<file path="src/rtl/rs_issue_scheduler_pkg.sv">
// Shared types and constants for the reservation-station issue scheduler.
package rs_issue_scheduler_pkg;

    // Functional-unit class served by one scheduler instance.
    typedef enum logic [1:0] {
        RsAlu = 2'd0,
        RsLsu = 2'd1,
        RsBru = 2'd2
    } rs_type_e;

    // Physical register tag width.
    localparam int unsigned TagWidth = 5;

    // One reservation-station slot: occupancy, per-source readiness and tags.
    typedef struct packed {
        logic                     valid;
        logic [1:0]               rdy;
        logic [1:0][TagWidth-1:0] tag;
    } rs_slot_t;

endpackage

</file>
<file path="src/rtl/rs_issue_scheduler_age_matrix.sv">
// N x N age matrix: records allocation order and picks the oldest eligible slot.
// older_q[i][j] = 1 means slot i was allocated before slot j.
module rs_issue_scheduler_age_matrix #(
    parameter int unsigned NumEntries = 8,
    localparam int unsigned IdxW = $clog2(NumEntries)
) (
    input  logic                      clk,
    input  logic                      rst_n,
    input  logic [NumEntries-1:0]     valid_i,
    input  logic [1:0]                alloc_valid_i,
    input  logic [1:0][IdxW-1:0]      alloc_slot_i,
    input  logic [NumEntries-1:0]     eligible_i,
    output logic [NumEntries-1:0]     grant_o
);

    logic [NumEntries-1:0][NumEntries-1:0] older_q, older_d;

    // Allocation update: clear the new slot's row, then mark every currently valid
    // slot (and a lane-0 allocation, for lane 1) as older than it.
    always_comb begin
        older_d = older_q;
        for (int k = 0; k < 2; k++) begin
            if (alloc_valid_i[k]) begin
                older_d[alloc_slot_i[k]] = '0;
            end
        end
        for (int k = 0; k < 2; k++) begin
            if (alloc_valid_i[k]) begin
                for (int j = 0; j < NumEntries; j++) begin
                    older_d[j][alloc_slot_i[k]] = valid_i[j] |
                        ((k == 1) && alloc_valid_i[0] && (alloc_slot_i[0] == IdxW'(j)));
                end
            end
        end
    end

    // Oldest-of-eligible: a slot wins when no eligible slot is older than it.
    always_comb begin
        logic [NumEntries-1:0] col;
        grant_o = '0;
        for (int i = 0; i < NumEntries; i++) begin
            col = '0;
            for (int j = 0; j < NumEntries; j++) begin
                col[j] = older_q[j][i];
            end
            grant_o[i] = eligible_i[i] & ~(|(eligible_i & col));
        end
    end

    // Age state register.
    always_ff @(posedge clk or negedge rst_n) begin
        if (!rst_n) begin
            older_q <= '0;
        end else begin
            older_q <= older_d;
        end
    end

endmodule

</file>
<file path="src/rtl/rs_issue_scheduler.sv">
// Per-class reservation-station scheduler: slot array, wakeup CAM, oldest-ready
// select with valid/ready issue handshake, and one-cycle-delayed slot return.
module rs_issue_scheduler
    import rs_issue_scheduler_pkg::*;
#(
    parameter int unsigned NUM_RS_ENTRIES = 8,
    parameter int unsigned TAG_W          = TagWidth,
    parameter int unsigned NUM_WAKEUP     = 2,
    parameter int unsigned TYPE           = 0,
    localparam int unsigned IDX_W         = $clog2(NUM_RS_ENTRIES)
) (
    input  logic                             clk,
    input  logic                             rst_n,
    input  logic                             flush,
    input  logic [1:0]                       alloc_valid,
    input  logic [1:0][IDX_W-1:0]            alloc_slot,
    input  logic [1:0][1:0][TAG_W-1:0]       alloc_src_tag,
    input  logic [1:0][1:0]                  alloc_src_rdy,
    input  logic [NUM_WAKEUP-1:0]            wakeup_valid,
    input  logic [NUM_WAKEUP-1:0][TAG_W-1:0] wakeup_tag,
    input  logic                             fu_ready,
    output logic                             issue_valid,
    output logic [IDX_W-1:0]                 issue_slot,
    output logic                             free_valid,
    output logic [IDX_W:0]                   free_slot,
    output logic [IDX_W:0]                   occupancy
);

    // Slot storage is sized by the shared slot type.
    if (TAG_W != TagWidth) begin : g_bad_tag_w
        $error("TAG_W must equal the package tag width");
    end
    if (TYPE > int'(RsBru)) begin : g_bad_type
        $error("TYPE must be 0 (ALU), 1 (LSU) or 2 (BRU)");
    end

    rs_slot_t slot_q [NUM_RS_ENTRIES];
    rs_slot_t slot_d [NUM_RS_ENTRIES];

    logic [NUM_RS_ENTRIES-1:0] valid_vec;
    logic [NUM_RS_ENTRIES-1:0] eligible;
    logic [NUM_RS_ENTRIES-1:0] grant;
    logic                      fire;

    logic             free_valid_q, free_valid_d;
    logic [IDX_W-1:0] free_slot_q, free_slot_d;
    logic [IDX_W:0]   occupancy_q, occupancy_d;

    // Per-slot occupancy and readiness summary of the registered slot array.
    always_comb begin
        valid_vec = '0;
        eligible  = '0;
        for (int i = 0; i < NUM_RS_ENTRIES; i++) begin
            valid_vec[i] = slot_q[i].valid;
            eligible[i]  = slot_q[i].valid & (&slot_q[i].rdy);
        end
    end

    rs_issue_scheduler_age_matrix #(
        .NumEntries (NUM_RS_ENTRIES)
    ) u_age_matrix (
        .clk           (clk),
        .rst_n         (rst_n),
        .valid_i       (valid_vec),
        .alloc_valid_i (alloc_valid),
        .alloc_slot_i  (alloc_slot),
        .eligible_i    (eligible),
        .grant_o       (grant)
    );

    // Issue offer comes from registered state only, so it never depends on fu_ready.
    always_comb begin
        issue_valid = |eligible;
        issue_slot  = '0;
        for (int i = 0; i < NUM_RS_ENTRIES; i++) begin
            if (grant[i]) begin
                issue_slot = IDX_W'(i);
            end
        end
        fire = issue_valid & fu_ready;
    end

    // Slot array next state: wakeup, clear on fire, allocate with wakeup bypass, flush.
    always_comb begin
        for (int i = 0; i < NUM_RS_ENTRIES; i++) begin
            slot_d[i] = slot_q[i];
        end
        for (int i = 0; i < NUM_RS_ENTRIES; i++) begin
            for (int s = 0; s < 2; s++) begin
                if (slot_q[i].valid && !slot_q[i].rdy[s]) begin
                    for (int w = 0; w < NUM_WAKEUP; w++) begin
                        if (wakeup_valid[w] && (wakeup_tag[w] == slot_q[i].tag[s])) begin
                            slot_d[i].rdy[s] = 1'b1;
                        end
                    end
                end
            end
        end
        for (int i = 0; i < NUM_RS_ENTRIES; i++) begin
            if (fire && grant[i]) begin
                slot_d[i].valid = 1'b0;
            end
        end
        for (int k = 0; k < 2; k++) begin
            if (alloc_valid[k]) begin
                slot_d[alloc_slot[k]].valid = 1'b1;
                for (int s = 0; s < 2; s++) begin
                    slot_d[alloc_slot[k]].tag[s] = alloc_src_tag[k][s];
                    slot_d[alloc_slot[k]].rdy[s] = alloc_src_rdy[k][s];
                    for (int w = 0; w < NUM_WAKEUP; w++) begin
                        if (wakeup_valid[w] && (wakeup_tag[w] == alloc_src_tag[k][s])) begin
                            slot_d[alloc_slot[k]].rdy[s] = 1'b1;
                        end
                    end
                end
            end
        end
        if (flush) begin
            for (int i = 0; i < NUM_RS_ENTRIES; i++) begin
                slot_d[i].valid = 1'b0;
            end
        end
    end

    // Slot return pulse (suppressed by flush) and registered occupancy count.
    always_comb begin
        free_valid_d = fire & ~flush;
        free_slot_d  = free_valid_d ? issue_slot : '0;
        occupancy_d  = '0;
        for (int i = 0; i < NUM_RS_ENTRIES; i++) begin
            occupancy_d = occupancy_d + {{IDX_W{1'b0}}, slot_d[i].valid};
        end
    end

    // State registers.
    always_ff @(posedge clk or negedge rst_n) begin
        if (!rst_n) begin
            for (int i = 0; i < NUM_RS_ENTRIES; i++) begin
                slot_q[i] <= '0;
            end
            free_valid_q <= 1'b0;
            free_slot_q  <= '0;
            occupancy_q  <= '0;
        end else begin
            for (int i = 0; i < NUM_RS_ENTRIES; i++) begin
                slot_q[i] <= slot_d[i];
            end
            free_valid_q <= free_valid_d;
            free_slot_q  <= free_slot_d;
            occupancy_q  <= occupancy_d;
        end
    end

    assign free_valid = free_valid_q;
    assign free_slot  = {1'b0, free_slot_q};
    assign occupancy  = occupancy_q;

`ifndef SYNTHESIS
    // Dispatch must only target free slots, and never the same slot on both lanes.
    always_ff @(posedge clk) begin
        if (rst_n) begin
            for (int k = 0; k < 2; k++) begin
                if (alloc_valid[k]) begin
                    assert (!slot_q[alloc_slot[k]].valid)
                    else $error("allocation into an occupied slot");
                end
            end
            if (&alloc_valid) begin
                assert (alloc_slot[0] != alloc_slot[1])
                else $error("both lanes allocate the same slot");
            end
        end
    end
`endif

endmodule

</file>
<file path="config.mk">
export PLATFORM = ihp-sg13g2
export DESIGN_NAME = rs_issue_scheduler
export DESIGN_NICKNAME = d
export VERILOG_FILES = /design/src/rtl/rs_issue_scheduler_pkg.sv /design/src/rtl/rs_issue_scheduler_age_matrix.sv /design/src/rtl/rs_issue_scheduler.sv
export SDC_FILE = /design/constraint.sdc
export NUM_CORES = 1
export LEC_CHECK = 0
export ABC_CLOCK_PERIOD_IN_PS = 1810
export BUFFER_PORTS_ARGS = -buffer_cell sg13g2_buf_2
export CAP_MARGIN = 20
export CORE_UTILIZATION = 56
export CTS_CLUSTER_DIAMETER = 150
export DETAILED_ROUTE_END_ITERATION = 7
export HOLD_SLACK_MARGIN = 0.12
export PLACE_DENSITY = 0.82
export RECOVER_POWER = 25
export SETUP_SLACK_MARGIN = 0.3
export SLEW_MARGIN = 40
export SYNTH_ARGS = -nofsm -noshare
export SYNTH_HDL_FRONTEND = slang
export SYNTH_SLANG_ARGS = --single-unit
export TNS_END_PERCENT = 100
</file>
<file path="constraint.sdc">
create_clock -name clk -period 1.81 [get_ports clk]
set_input_delay 0.0905 -clock clk [delete_from_list [all_inputs] [get_ports clk]]
set_output_delay 0.0905 -clock clk [all_outputs]
set_load 0.01 [all_outputs]
</file>
After elaboration in Yosys (flattened, before gate mapping)
Cells that the tools add are included.
- output and inout port bits: 13
- word-level logic and storage cells: 418
- input bits: 48
- memories kept: 0
- bits in read-only memories: 0
- bits in registers: 176
- bits in writable memories: 0
- bits in latches: 0
- reduce and logical (&&, ||, !) cells: 110
- shift operators: 0
- bitwise gates (word level): 49
- $add $sub $neg: 7
- div/mod/pow operators: 0
- multiplexer cells: 154
- magnitude comparators: 8
- equal/unequal tests: 47
- multiply operators: 0
- operators by type and width (operator ; number):
    104-bit bitwise mux ; 18
    104-bit two-way mux ; 16
    13-bit demux with 3-bit select ; 10
    64-bit two-way mux ; 4
    5-bit equality test ; 40
    64-bit AND ; 2
    8-bit bitwise mux ; 16
    64-bit NOT ; 2
    1-bit logical AND ; 76
    8-bit OR reduction ; 9
    1-bit two-way mux ; 67
    8-bit AND ; 8
    8-bit demux with 3-bit select ; 2
    13-bit two-way mux ; 2
    12-bit two-way mux ; 2
    11-bit two-way mux ; 2
    3-bit two-way mux ; 7
    10-bit two-way mux ; 2
    1-bit AND ; 18
    4-bit by 1-bit adder with 4-bit output ; 4
    1-bit zero test ; 16
    8-bit two-way mux ; 2
    2-bit AND reduction ; 8
    3-bit equality test, second input constant ; 4
    15 further kinds ; 38

Depth between registers and ports, before layout
Gate-level depths: netlist of the first run.
- word-level depth: 50
- depth in mapped cells: 14
- gate-level depth less buffers: 11

Hierarchy
A second synthesis of the first run with hierarchy kept.
- cells, all modules: 1327
- area, all modules: 21538.7 um^2
- by module, submodules not included (module ; times used ; cells an instance ; area each (um^2) ; seq. area each (um^2)):
    rs_issue_scheduler ; 1 ; 900 ; 15012.2 ; 5486.7
    rs_issue_scheduler_age_matrix ; 1 ; 427 ; 6526.5 ; 3135.3

Worst setup path after synthesis of the first run
OpenSTA, ideal clock, no wires.
- kind: register -> register
- start point: reg slot_q[76] (netlist bit)
- end point: reg occupancy_q[1] (netlist: occupancy[1])
- clock period less this slack: 1.854 ns
- arrival time: 1.724 ns
- cell stages (with the launch flop): 14
- path slack: -0.044 ns
- required time: 1.680 ns
- library setup time: 0.130 ns
- buffers on the path: 3
- path through: dfrbpq_1 buf_8 and3_1 buf_4 nor4_2 a21o_2 buf_8 o21ai_1 xor2_1 xnor2_1 xnor2_1 mux2_1 a22oi_1 xnor2_1
- word-level cells in the longest chain between the ends: 50
- elaborated cells on any way between the ends: 101
- classes of those cells: add/sub: 7; mux: 50; bitwise: 26; reduce/logical: 18
- RTL lines (what ; RTL line ; text):
    from (decl) ; rs_issue_scheduler.sv:37 ; rs_slot_t slot_q [NUM_RS_ENTRIES];
    from (signal, indexed assignment) ; rs_issue_scheduler.sv:146 ; slot_q[i] <= slot_d[i];
    2-bit AND reduction * ; rs_issue_scheduler.sv:55 ; eligible[i] = slot_q[i].valid & (&slot_q[i].rdy);
    1-bit AND * ; rs_issue_scheduler.sv:55 ;
    8-bit AND ; rs_issue_scheduler_age_matrix.sv:46 ; grant_o[i] = eligible_i[i] & ~(|(eligible_i & col));
    8-bit OR reduction ; rs_issue_scheduler_age_matrix.sv:46 ;
    1-bit NOT ; rs_issue_scheduler_age_matrix.sv:46 ;
    1-bit AND ; rs_issue_scheduler_age_matrix.sv:46 ;
    1-bit logical AND ; rs_issue_scheduler.sv:100 ; if (fire && grant[i]) begin
    1-bit two-way mux ; rs_issue_scheduler.sv:100 ;
    [33 not listed] ; - ;
    104-bit two-way mux * ; rs_issue_scheduler.sv:105 ; if (alloc_valid[k]) begin
    1-bit two-way mux ; rs_issue_scheduler.sv:118 ; if (flush) begin
    1-bit by 1-bit adder with 2-bit output ; rs_issue_scheduler.sv:131 ; occupancy_d = occupancy_d + {{IDX_W{1'b0}}, slot_d[i].valid};
    2-bit by 1-bit adder with 3-bit output ; rs_issue_scheduler.sv:131 ;
    3-bit by 1-bit adder with 4-bit output ; rs_issue_scheduler.sv:131 ;
    4-bit by 1-bit adder with 4-bit output (3 in a row) ; rs_issue_scheduler.sv:131 ;
    4-bit by 1-bit adder with 4-bit output * ; rs_issue_scheduler.sv:131 ;
    net occupancy_d[1] ; rs_issue_scheduler.sv:47 ; logic [IDX_W:0] occupancy_q, occupancy_d;
    to (signal assigned) ; rs_issue_scheduler.sv:150 ; occupancy_q <= occupancy_d;
    to (decl) ; rs_issue_scheduler.sv:47 ;
The timed path passes the listed nets; every way through them passes the cells marked *. The select of a mux whose other input is x is not followed.

Final worst setup path of the first run
- start point: reg slot_q[88] (netlist bit)
- end point: reg occupancy_q[2] (netlist: occupancy[2])
The elaborated chain is that of the path after synthesis.

==> results.json, run 1 <==
{
  "fin_skew_ns": 0.00716,
  "metal4WireLength_um": 8590,
  "critPathCaptureType": "flip-flop",
  "criticalPathCategory": "reg -> reg",
  "synthToLayoutAreaGrowth_pct": 15.7,
  "tightest_slew_ns": 0.532,
  "finalSetupViolCount": 2,
  "gr-usage-all-layers": 0.146,
  "setup_tns_ns": -0.146,
  "cp_data_arrival_time_ns": 2.12,
  "clk_latency_ns": 0.38,
  "synth_area_um2": 21500,
  "clkSlewWorstSetupHoldPaths_ns": 0.03,
  "path_max_fanout": 4,
  "core_um2": 37700,
  "routedWlPerCell_um": 35.2,
  "dp_cells": 1593,
  "antenna_found_initial": 0,
  "wl_metal2_um": 25400,
  "die_w_um": 231,
  "grt_pass1_vias": 11700,
  "drive_above_1_share": 0.113,
  "num_rows": 51,
  "yosys_warnings": 1,
  "critPathLaunchType": "flip-flop",
  "grt_pass1_wl_um": 89700,
  "synth_seq_area_share": 0.401,
  "cap_violations": 0,
  "total_power_mw": 12.3,
  "grt-ovfl-total": 0,
  "finalHoldViolCount": 0,
  "drc_errors": 0,
  "powerDensity_nw_per_um2": 495,
  "die_area_um2": 53400,
  "wirelength_um": 60300,
  "period_share": 1.04,
  "violations": "max-fanout violations, negative setup slack",
  "dp_hpwl_um": 44400,
  "grt_max_degree": 17,
  "slew_viol_final": 0,
  "start_util": 0.572,
  "ios": 61,
  "n_antenna_cell": 0,
  "io_buffers": 59,
  "synth.top_cell.area_share": 0.401,
  "sequentialPowerShare": 0.522,
  "p_comb_frac": 0.156,
  "power.internal_mw": 9.59,
  "ys_ff_latch": 176,
  "setup_ws_ns": -0.0739,
  "status": "finished with violations",
  "cts_tree": "done",
  "power.leakage_nw": 988,
  "postRouteAntennaNets": 0,
  "die_h_um": 231,
  "p_sw_mw": 2.73,
  "hold_path.class": "in -> reg",
  "post-synth-top-area-cell": "dfrbpq_1",
  "timing.slew.headroom": 0.788,
  "ir_drop_mv": 7.87,
  "drt-pass1-iter-count": 5,
  "netlist_instances": 1440,
  "cts_sinks": 176,
  "vias": 12900,
  "pwr-share-clk": 0.322,
  "synth.distinct_cells": 37,
  "vias_per_cell": 7.51,
  "synthTopCellsByArea": "dfrbpq_1, xor2_1, nand2_1",
  "cts.path.max_buffers": 3,
  "drt_iter0_drc": 1508,
  "gp_congestion": 0.584,
  "timing.fmax_mhz": 531,
  "syn_nets": 1488,
  "htreeDepth": 5,
  "required_ns": 2.05,
  "cts_root_buf": "buf_8",
  "cts_buffers": 49,
  "wl_metal3_um": 25800,
  "tap_cells": 0,
  "switching_share": 0.222,
  "finalCriticalPeriod_ns": 1.88,
  "rsz0062_at_grt": "true",
  "avgSynthCellArea_um2": 14.9,
  "fillers": 1721,
  "final_cell_count_no_fill": 1713,
  "drv_fanout": 1,
  "finalNetCount": 1747
}
==> power by group through the flow <==
| stage | registers [mW] | clock network (mW) | logic [mW] |
|---|---|---|---|
| 6_report | 6.43 | 3.97 | 1.92 |
| 5_1_grt | 6.47 | 4.12 | 2.06 |
| 4_1_cts | 6.41 | 3.94 | 1.84 |
| 3_5_place_dp | 6.43 | 0 | 1.73 |
| 3_3_place_gp | 6.40 | 0 | 1.65 |
| 2_1_floorplan | 6.32 | 0 | 1.30 |
==> Yosys cell counts, drive strengths merged <==
| library cell | count |
|---|---|
| buf | 169 |
| nor2b | 9 |
| tielo | 1 |
| nand3 | 93 |
| dfrbpq | 176 |
| a21oi | 123 |
| inv | 24 |
| nor2 | 17 |
| nand2b | 1 |
| and3 | 15 |
| nor3 | 16 |
| nand4 | 33 |
| or2 | 5 |
| xor2 | 161 |
| nand2 | 171 |
| a221oi | 3 |
| o21ai | 97 |
| and2 | 108 |
| or3 | 2 |
| xnor2 | 57 |
| a22oi | 81 |
| mux2 | 17 |
| a21o | 7 |
| nand3b | 2 |
| nor4 | 43 |
| and4 | 9 |
==> worst max-delay path, stage by stage (launching register included) <==
cell      delay (ns)
dfrbpq_2        0.19
and3_1          0.12
buf_1           0.12
a22oi_1         0.14
nand4_1         0.18
o21ai_1         0.19
o21ai_1         0.11
nor2b_2         0.11
a21o_1          0.13
a221oi_1        0.16
a21oi_1         0.14
nor4_2          0.15
==> state kept, by name, indices dropped and copies added (netlist names) <==
register and cells:
slot_q 104, u_age_matrix.older_q 64, occupancy 4, free_slot_q 3, free_valid 1
==> logic make-up (layout without fill, tap and decap cells) <==
family / after synthesis / after routing / synth area share
simple gates: 524 / 524 / 0.219
compound gates: 311 / 311 / 0.141
xor+xnor: 218 / 218 / 0.147
buf+inv: 193 / 466 / 0.0775
flops: 176 / 176 / 0.401
mux: 17 / 17 / 0.0145
other cells: 1 / 1 / 0.000337
==> cell usage in the layout, fill, tap and decap left out, types with 41 or more instances in the layout <==
master / count
a21oi_1: 118
a22oi_1: 81
and2_1: 108
buf_1: 255
buf_2: 86
buf_8: 41
dfrbpq_1: 157
nand2_1: 170
nand3_1: 93
o21ai_1: 97
xnor2_1: 57
xor2_1: 161
==> path summary, 6_finish.rpt <==
kind / start / endpoint / slack, ns / cells past startpoint
worst min register to register: u_age_matrix.older_q[60] / u_age_matrix.older_q[60] / 0.29 / 2
worst max-delay path: slot_q[88] / occupancy[2] / -0.07 / 11
min in group asynchronous: rst_n / slot_q[35] / 0.40 / 2
worst min-delay path: alloc_slot[4] / slot_q[50] / 0.19 / 4
max in group asynchronous: rst_n / slot_q[37] / 0.75 / 4
worst max register to register: slot_q[88] / occupancy[2] / -0.07 / 11
==> layout make-up <==
class                   instances  area (um^2)  area share
inverters                      24          131     0.00525
tie cells                       1         7.26    0.000291
clock inverters                16         87.1     0.00350
multi-input cells            1070        11200       0.452
flip-flops and latches        176         8660       0.348
clock buffers                  49         1500      0.0604
repair buffers                377         3270       0.131
==> repair_timing <==
action / in CTS / in global routing
endpoints found under the hold margin: 75 / 0
hold buffers: 23 / 0
gates resized for setup: 45 / 6
setup buffers: 25 / 7
pin swaps: 29 / 13
endpoints found under the setup margin: 7 / 10
==> per-layer routing <==
metal   track usage  vias up  part of all wire
Metal2        0.352     5919              0.42
Metal4       0.0238       70              0.14
Metal5            0        -            0.0067
Metal1            -     5603                 -
Metal3        0.226     1281              0.43
==> per-stage QoR <==
stage	hold slack [ns]	util	area, um^2	worst slack (ns)
floorplan	0.188	-	21500	-0.0189
global placement	0.280	0.599	22600	-0.00172
detailed placement	0.281	0.599	22600	-0.0643
CTS	0.166	0.660	24900	0.00627
global route	0.178	0.661	24900	-0.152
finish	0.194	0.661	24900	-0.0739
(Power assumes the default switching activity.)
==> run 2: changes to the inputs <==
--- a/config.mk
+++ b/config.mk
@@ -5,14 +5,14 @@
 export SDC_FILE = /design/constraint.sdc
 export NUM_CORES = 1
 export LEC_CHECK = 0
-export ABC_CLOCK_PERIOD_IN_PS = 1810
+export ABC_CLOCK_PERIOD_IN_PS = 2009
 export BUFFER_PORTS_ARGS = -buffer_cell sg13g2_buf_2
 export CAP_MARGIN = 20
-export CORE_UTILIZATION = 56
+export CORE_UTILIZATION = 60
 export CTS_CLUSTER_DIAMETER = 150
 export DETAILED_ROUTE_END_ITERATION = 7
 export HOLD_SLACK_MARGIN = 0.12
-export PLACE_DENSITY = 0.82
+export PLACE_DENSITY = 0.84
 export RECOVER_POWER = 25
 export SETUP_SLACK_MARGIN = 0.3
 export SLEW_MARGIN = 40
==> constraint.sdc (replaced) <==
create_clock -name clk -period 2.01 [get_ports clk]
set_input_delay 0.1005 -clock clk [delete_from_list [all_inputs] [get_ports clk]]
set_output_delay 0.1005 -clock clk [all_outputs]
set_load 0.01 [all_outputs]
==> results.json, run 2 (synthesis gave the netlist of run 1 again) <==
{
  "gp_congestion": 0.558,
  "cts_sinks": 176,
  "critPathCaptureType": "flip-flop",
  "vias_per_cell": 7.49,
  "worst_path_most_repeated_cell": "buf_2",
  "dp_hpwl_um": 42800,
  "violations": "max-fanout violations",
  "start_util": 0.615,
  "rsz0062_at_grt": "true",
  "hold_path.class": "in -> reg",
  "num_rows": 49,
  "final_common_cell": "buf_1",
  "power.leakage_nw": 829,
  "ir_drop_mv": 5.99,
  "drt-pass1-iter-count": 5,
  "fin_skew_ns": 0.00975,
  "drc_errors": 0,
  "n_antenna_cell": 0,
  "status": "finished with violations",
  "largest_register_ffs": 104,
  "wl_metal3_um": 25500,
  "period_share": 0.968,
  "dpl_cell_area_um2": 22100,
  "setup_tns_ns": 0,
  "vias": 12600,
  "grt_pass1_wl_um": 88100,
  "critPathSlowestCell": "dfrbpq_1",
  "slew_viol_final": 0,
  "antenna_found_initial": 0,
  "ios": 61,
  "die_h_um": 224,
  "tightest_slew_ns": 0.439,
  "tap_cells": 0,
  "drt_iter0_drc": 1564,
  "timing.slew.headroom": 0.825,
  "die_w_um": 224,
  "metal4WireLength_um": 8680,
  "drive_above_1_share": 0.101,
  "clk_latency_ns": 0.38,
  "cp_slowest_stage_delay_ns": 0.20,
  "critPathLaunchType": "flip-flop",
  "criticalPathCategory": "reg -> reg",
  "powerDensity_nw_per_um2": 451,
  "drv_fanout": 1,
  "grt_max_degree": 17,
  "finalNetCount": 1721,
  "finalHoldViolCount": 0,
  "io_buffers": 59,
  "finalSetupViolCount": 0,
  "cts_root_buf": "buf_8",
  "wl_metal2_um": 24400,
  "timing.fmax_mhz": 514,
  "htreeDepth": 5,
  "clkSlewWorstSetupHoldPaths_ns": 0.03,
  "design_area_um2": 24600,
  "cap_violations": 0,
  "gr-usage-all-layers": 0.152,
  "path_max_fanout": 4,
  "finalCriticalPeriod_ns": 1.95,
  "routedWlPerCell_um": 35.1,
  "die_area_um2": 50400,
  "required_ns": 2.26,
  "crit_chain": "and3_2 > buf_2 > and3_1 > nand4_1 > o21ai_1 > buf_2 > o21ai_1 > nor2b_2 > a21o_1 > a221oi_1 > buf_2 > buf_2 > xnor2_1",
  "grt-ovfl-total": 0,
  "grt_pass1_vias": 11700,
  "cts.path.max_buffers": 3,
  "crit_family": "simple AND/OR/NAND/NOR gates",
  "postRouteAntennaNets": 0,
  "cp_data_arrival_time_ns": 2.19,
  "wirelength_um": 59100,
  "crit_buf_inv": 4,
  "cts_tree": "done",
  "core_um2": 35000,
  "fillers": 1559,
  "cts_buffers": 49,
  "top_register": "slot_q",
  "layout_common_cells": "buf_1, nand2_1, xor2_1",
  "synthToLayoutAreaGrowth_pct": 14.5
}
-- run 2: cell types whose count changed in the layout (fill, tap and decap cells not counted), moves of 3 or more --
cell,delta
buf_1,-5
dlygate4sd3_1,+6
buf_2,-18
buf_4,-4
dfrbpq_2,-3
buf_8,-5
dfrbpq_1,+3
-- run 2: worst register-to-register path, delay by kind of cell (launching register included) --
family / cells / stage delay (ns)
AND/OR/NAND/NOR: 4 / 0.62
AO/OA/AOI/OAI: 4 / 0.47
buffers and inverters: 4 / 0.45
flip-flops: 1 / 0.20
XOR/XNOR: 1 / 0.08
-- run 2: timing repair --
item                                   4_1_cts  5_1_grt
gates resized for setup                     29       23
setup endpoints to repair                    6        8
hold buffers                                29        0
endpoints found under the hold margin       61        0
pin swaps                                   28       28
setup buffers                               39       16
-- run 2: cell type report --
| cell class | count | area (um^2) | area share |
|---|---|---|---|
| sequential | 176 | 8650 | 0.351 |
| clock buffer | 49 | 1500 | 0.0610 |
| timing repair buffer | 351 | 2990 | 0.121 |
| inverter | 24 | 134 | 0.00545 |
| tie | 1 | 7.26 | 0.000295 |
| multi-input combinational | 1070 | 11300 | 0.457 |
| clock inverter | 16 | 87.1 | 0.00353 |
-- run 2: final timing paths --
path	cells after the start	from	slack [ns]	to
max	13	slot_q[49]	0.06	occupancy[1]
min	5	alloc_slot[4]	0.17	slot_q[42]
max reg2reg	13	slot_q[49]	0.06	occupancy[1]
min reg2reg	2	u_age_matrix.older_q[26]	0.29	u_age_matrix.older_q[26]
max in group asynchronous	6	rst_n	0.52	slot_q[26]
min in group asynchronous	2	rst_n	0.37	slot_q[48]
-- run 2: power by group --
part / internal [mW] / total, mW / switching (mW)
clock: 2.39 / 3.61 / 1.22
combinational: 0.786 / 1.70 / 0.917
sequential: 5.45 / 5.80 / 0.347
total: 8.62 / 11.1 / 2.49
-- run 2: metal layers --
layer / up-vias / global-route usage / part of all wire
Metal5: - / 0.00253 / 0.0098
Metal4: 88 / 0.0276 / 0.15
Metal3: 1223 / 0.231 / 0.43
Metal2: 5773 / 0.365 / 0.41
Metal1: 5545 / - / -
-- run 2: through the flow --
step                      worst slack [ns]  power, mW   util  instances  hold slack [ns]
after global placement              0.0701       7.21  0.630       1538            0.276
after global routing              -0.00697       11.4  0.703       1687            0.169
after floorplan                      0.181       6.87      -       1440            0.198
final                               0.0648       11.1  0.703       1687            0.175
after CTS                            0.202       11.0  0.699       1671            0.133
after detailed placement           0.00750       7.28  0.630       1538            0.278
==> run 3: changes to the inputs <==
--- a/config.mk
+++ b/config.mk
@@ -6,7 +6,7 @@
 export NUM_CORES = 1
 export LEC_CHECK = 0
 export ABC_CLOCK_PERIOD_IN_PS = 2009
-export BUFFER_PORTS_ARGS = -buffer_cell sg13g2_buf_2
+export BUFFER_PORTS_ARGS = -buffer_cell sg13g2_buf_4
 export CAP_MARGIN = 20
 export CORE_UTILIZATION = 60
 export CTS_CLUSTER_DIAMETER = 150
==> results.json, run 3 (synthesis gave the netlist of run 1 again) <==
{
  "postRouteAntennaNets": 0,
  "finalNetCount": 1700,
  "p_comb_frac": 0.151,
  "use_metal3": 0.232,
  "timing.rr.end": "occupancy[2]",
  "critPathLaunchType": "flip-flop",
  "cts.path.max_buffers": 3,
  "r2r_cells": 12,
  "wirelength_um": 58000,
  "powerDensity_nw_per_um2": 446,
  "ir_drop_mv": 10.6,
  "vias": 12400,
  "power.internal_mw": 8.62,
  "gp_congestion": 0.570,
  "cap_violations": 0,
  "drive_above_1_share": 0.0996,
  "period_share": 0.980,
  "sequentialPowerShare": 0.524,
  "slew_viol_final": 0,
  "use_metal2": 0.368,
  "rsz0062_at_grt": "true",
  "drt-pass1-iter-count": 5,
  "final_common_cell": "buf_1",
  "cts_tree": "done",
  "pwr-share-clk": 0.325,
  "required_ns": 2.25,
  "power.leakage_nw": 834,
  "vias_per_cell": 7.47,
  "finalCriticalPeriod_ns": 1.97,
  "cp_data_arrival_time_ns": 2.21,
  "routedWlPerCell_um": 34.8,
  "tap_cells": 0,
  "hold_path.class": "in -> reg",
  "clkSlewWorstSetupHoldPaths_ns": 0.03,
  "grt-ovfl-total": 0,
  "dp_hpwl_um": 42400,
  "die_h_um": 224,
  "timing.slew.headroom": 0.831,
  "regToRegSetupSlack_ns": 0.04,
  "largest_register_ffs": 104,
  "drv_fanout": 1,
  "die_area_um2": 50400,
  "finalSetupViolCount": 0,
  "violations": "max-fanout violations",
  "cts_sinks": 176,
  "die_w_um": 224,
  "critPathCaptureType": "flip-flop",
  "synthToLayoutAreaGrowth_pct": 15.2,
  "gr-usage-all-layers": 0.150,
  "p_sw_mw": 2.44,
  "total_power_mw": 11.1,
  "clk_latency_ns": 0.38,
  "grt_pass1_vias": 11600,
  "status": "finished with violations",
  "finalHoldViolCount": 0,
  "grt_pass1_wl_um": 86900,
  "r2r-start": "slot_q[101]",
  "setup_tns_ns": 0,
  "crit_end": "occupancy[2]",
  "drt_iter0_drc": 1424,
  "num_rows": 49,
  "core_um2": 35000,
  "cts_buffers": 49,
  "top_register": "slot_q",
  "io_buffers": 59,
  "grt_max_degree": 17,
  "cts_root_buf": "buf_8",
  "metal4_usage": 0.0129,
  "fin_skew_ns": 0.00961,
  "busiest_layer": "Metal2",
  "drc_errors": 0,
  "criticalPathCategory": "reg -> reg",
  "tightest_slew_ns": 0.423,
  "htreeDepth": 5,
  "path_max_fanout": 6,
  "crit_path_start": "slot_q[101]",
  "switching_share": 0.221,
  "layout_common_cells": "buf_1, nand2_1, xor2_1, dfrbpq_1, a21oi_1",
  "ios": 61,
  "antenna_found_initial": 0,
  "n_antenna_cell": 0,
  "timing.fmax_mhz": 508,
  "start_util": 0.615
}
run 3: layer usage:
| layer | part of all wire | wire [um] |
|---|---|---|
| Metal5 | 0.0082 | 478 |
| Metal4 | 0.12 | 6910 |
| Metal3 | 0.44 | 25300 |
| Metal2 | 0.44 | 25200 |
run 3: how the worst min path moves through the flow:
stage	startpoint	to	slack, ns	cells past startpoint
after floorplan	rst_n	free_slot_q[0]	0.20	0
after global placement	u_age_matrix.older_q[14]	u_age_matrix.older_q[14]	0.27	2
after detailed placement	u_age_matrix.older_q[52]	u_age_matrix.older_q[52]	0.28	2
after CTS	alloc_src_tag[11]	slot_q[79]	0.12	4
after global routing	alloc_src_tag[11]	slot_q[92]	0.14	4
final	alloc_src_tag[11]	slot_q[79]	0.16	4
run 3: what timing repair did:
item                                   in CTS  in global routing
resized for setup                          25                 21
hold buffers                               27                  0
setup buffers                              27                 12
pin swaps                                  23                 30
endpoints found under the hold margin      83                  0
setup endpoints to repair                   5                  7
run 3: per-stage QoR:
stage / cell area, um^2 / util / cells / hold slack, ns / setup WS [ns]
floorplan: 21500 / - / 1440 / 0.198 / 0.181
global placement: 22400 / 0.638 / 1535 / 0.274 / 0.0875
detailed placement: 22400 / 0.638 / 1535 / 0.278 / -0.0243
CTS: 24600 / 0.703 / 1654 / 0.123 / 0.154
global route: 24800 / 0.708 / 1666 / 0.140 / -0.0632
finish: 24800 / 0.708 / 1666 / 0.156 / 0.0397
run 3: area by class of cell:
| type | count | area [um^2] |
|---|---|---|
| tie | 1 | 7.26 |
| timing repair buffer | 330 | 3140 |
| multi-input combinational | 1070 | 11300 |
| sequential | 176 | 8650 |
| fill | 1509 | 10200 |
| clock buffer | 49 | 1500 |
| inverter | 24 | 131 |
| clock inverter | 16 | 87.1 |
run 3: power by group through the flow:
stage | Sequential, mW | Combinational [mW] | Clock, mW
after floorplan | 5.69 | 1.18 | 0
after global placement | 5.79 | 1.44 | 0
after detailed placement | 5.81 | 1.49 | 0
after CTS | 5.78 | 1.59 | 3.56
after global routing | 5.83 | 1.80 | 3.74
final | 5.80 | 1.67 | 3.59
run 3: critical path, cell delays in order (launching register included):
cell and delay (ns):
dfrbpq_1 0.25, and3_2 0.23, nor4_2 0.07, buf_1 0.09
a21oi_2 0.13, a21oi_2 0.10, o21ai_1 0.24, a21oi_2 0.12
a21o_1 0.15, a221oi_1 0.12, buf_2 0.13, a21oi_2 0.06
nor4_2 0.13
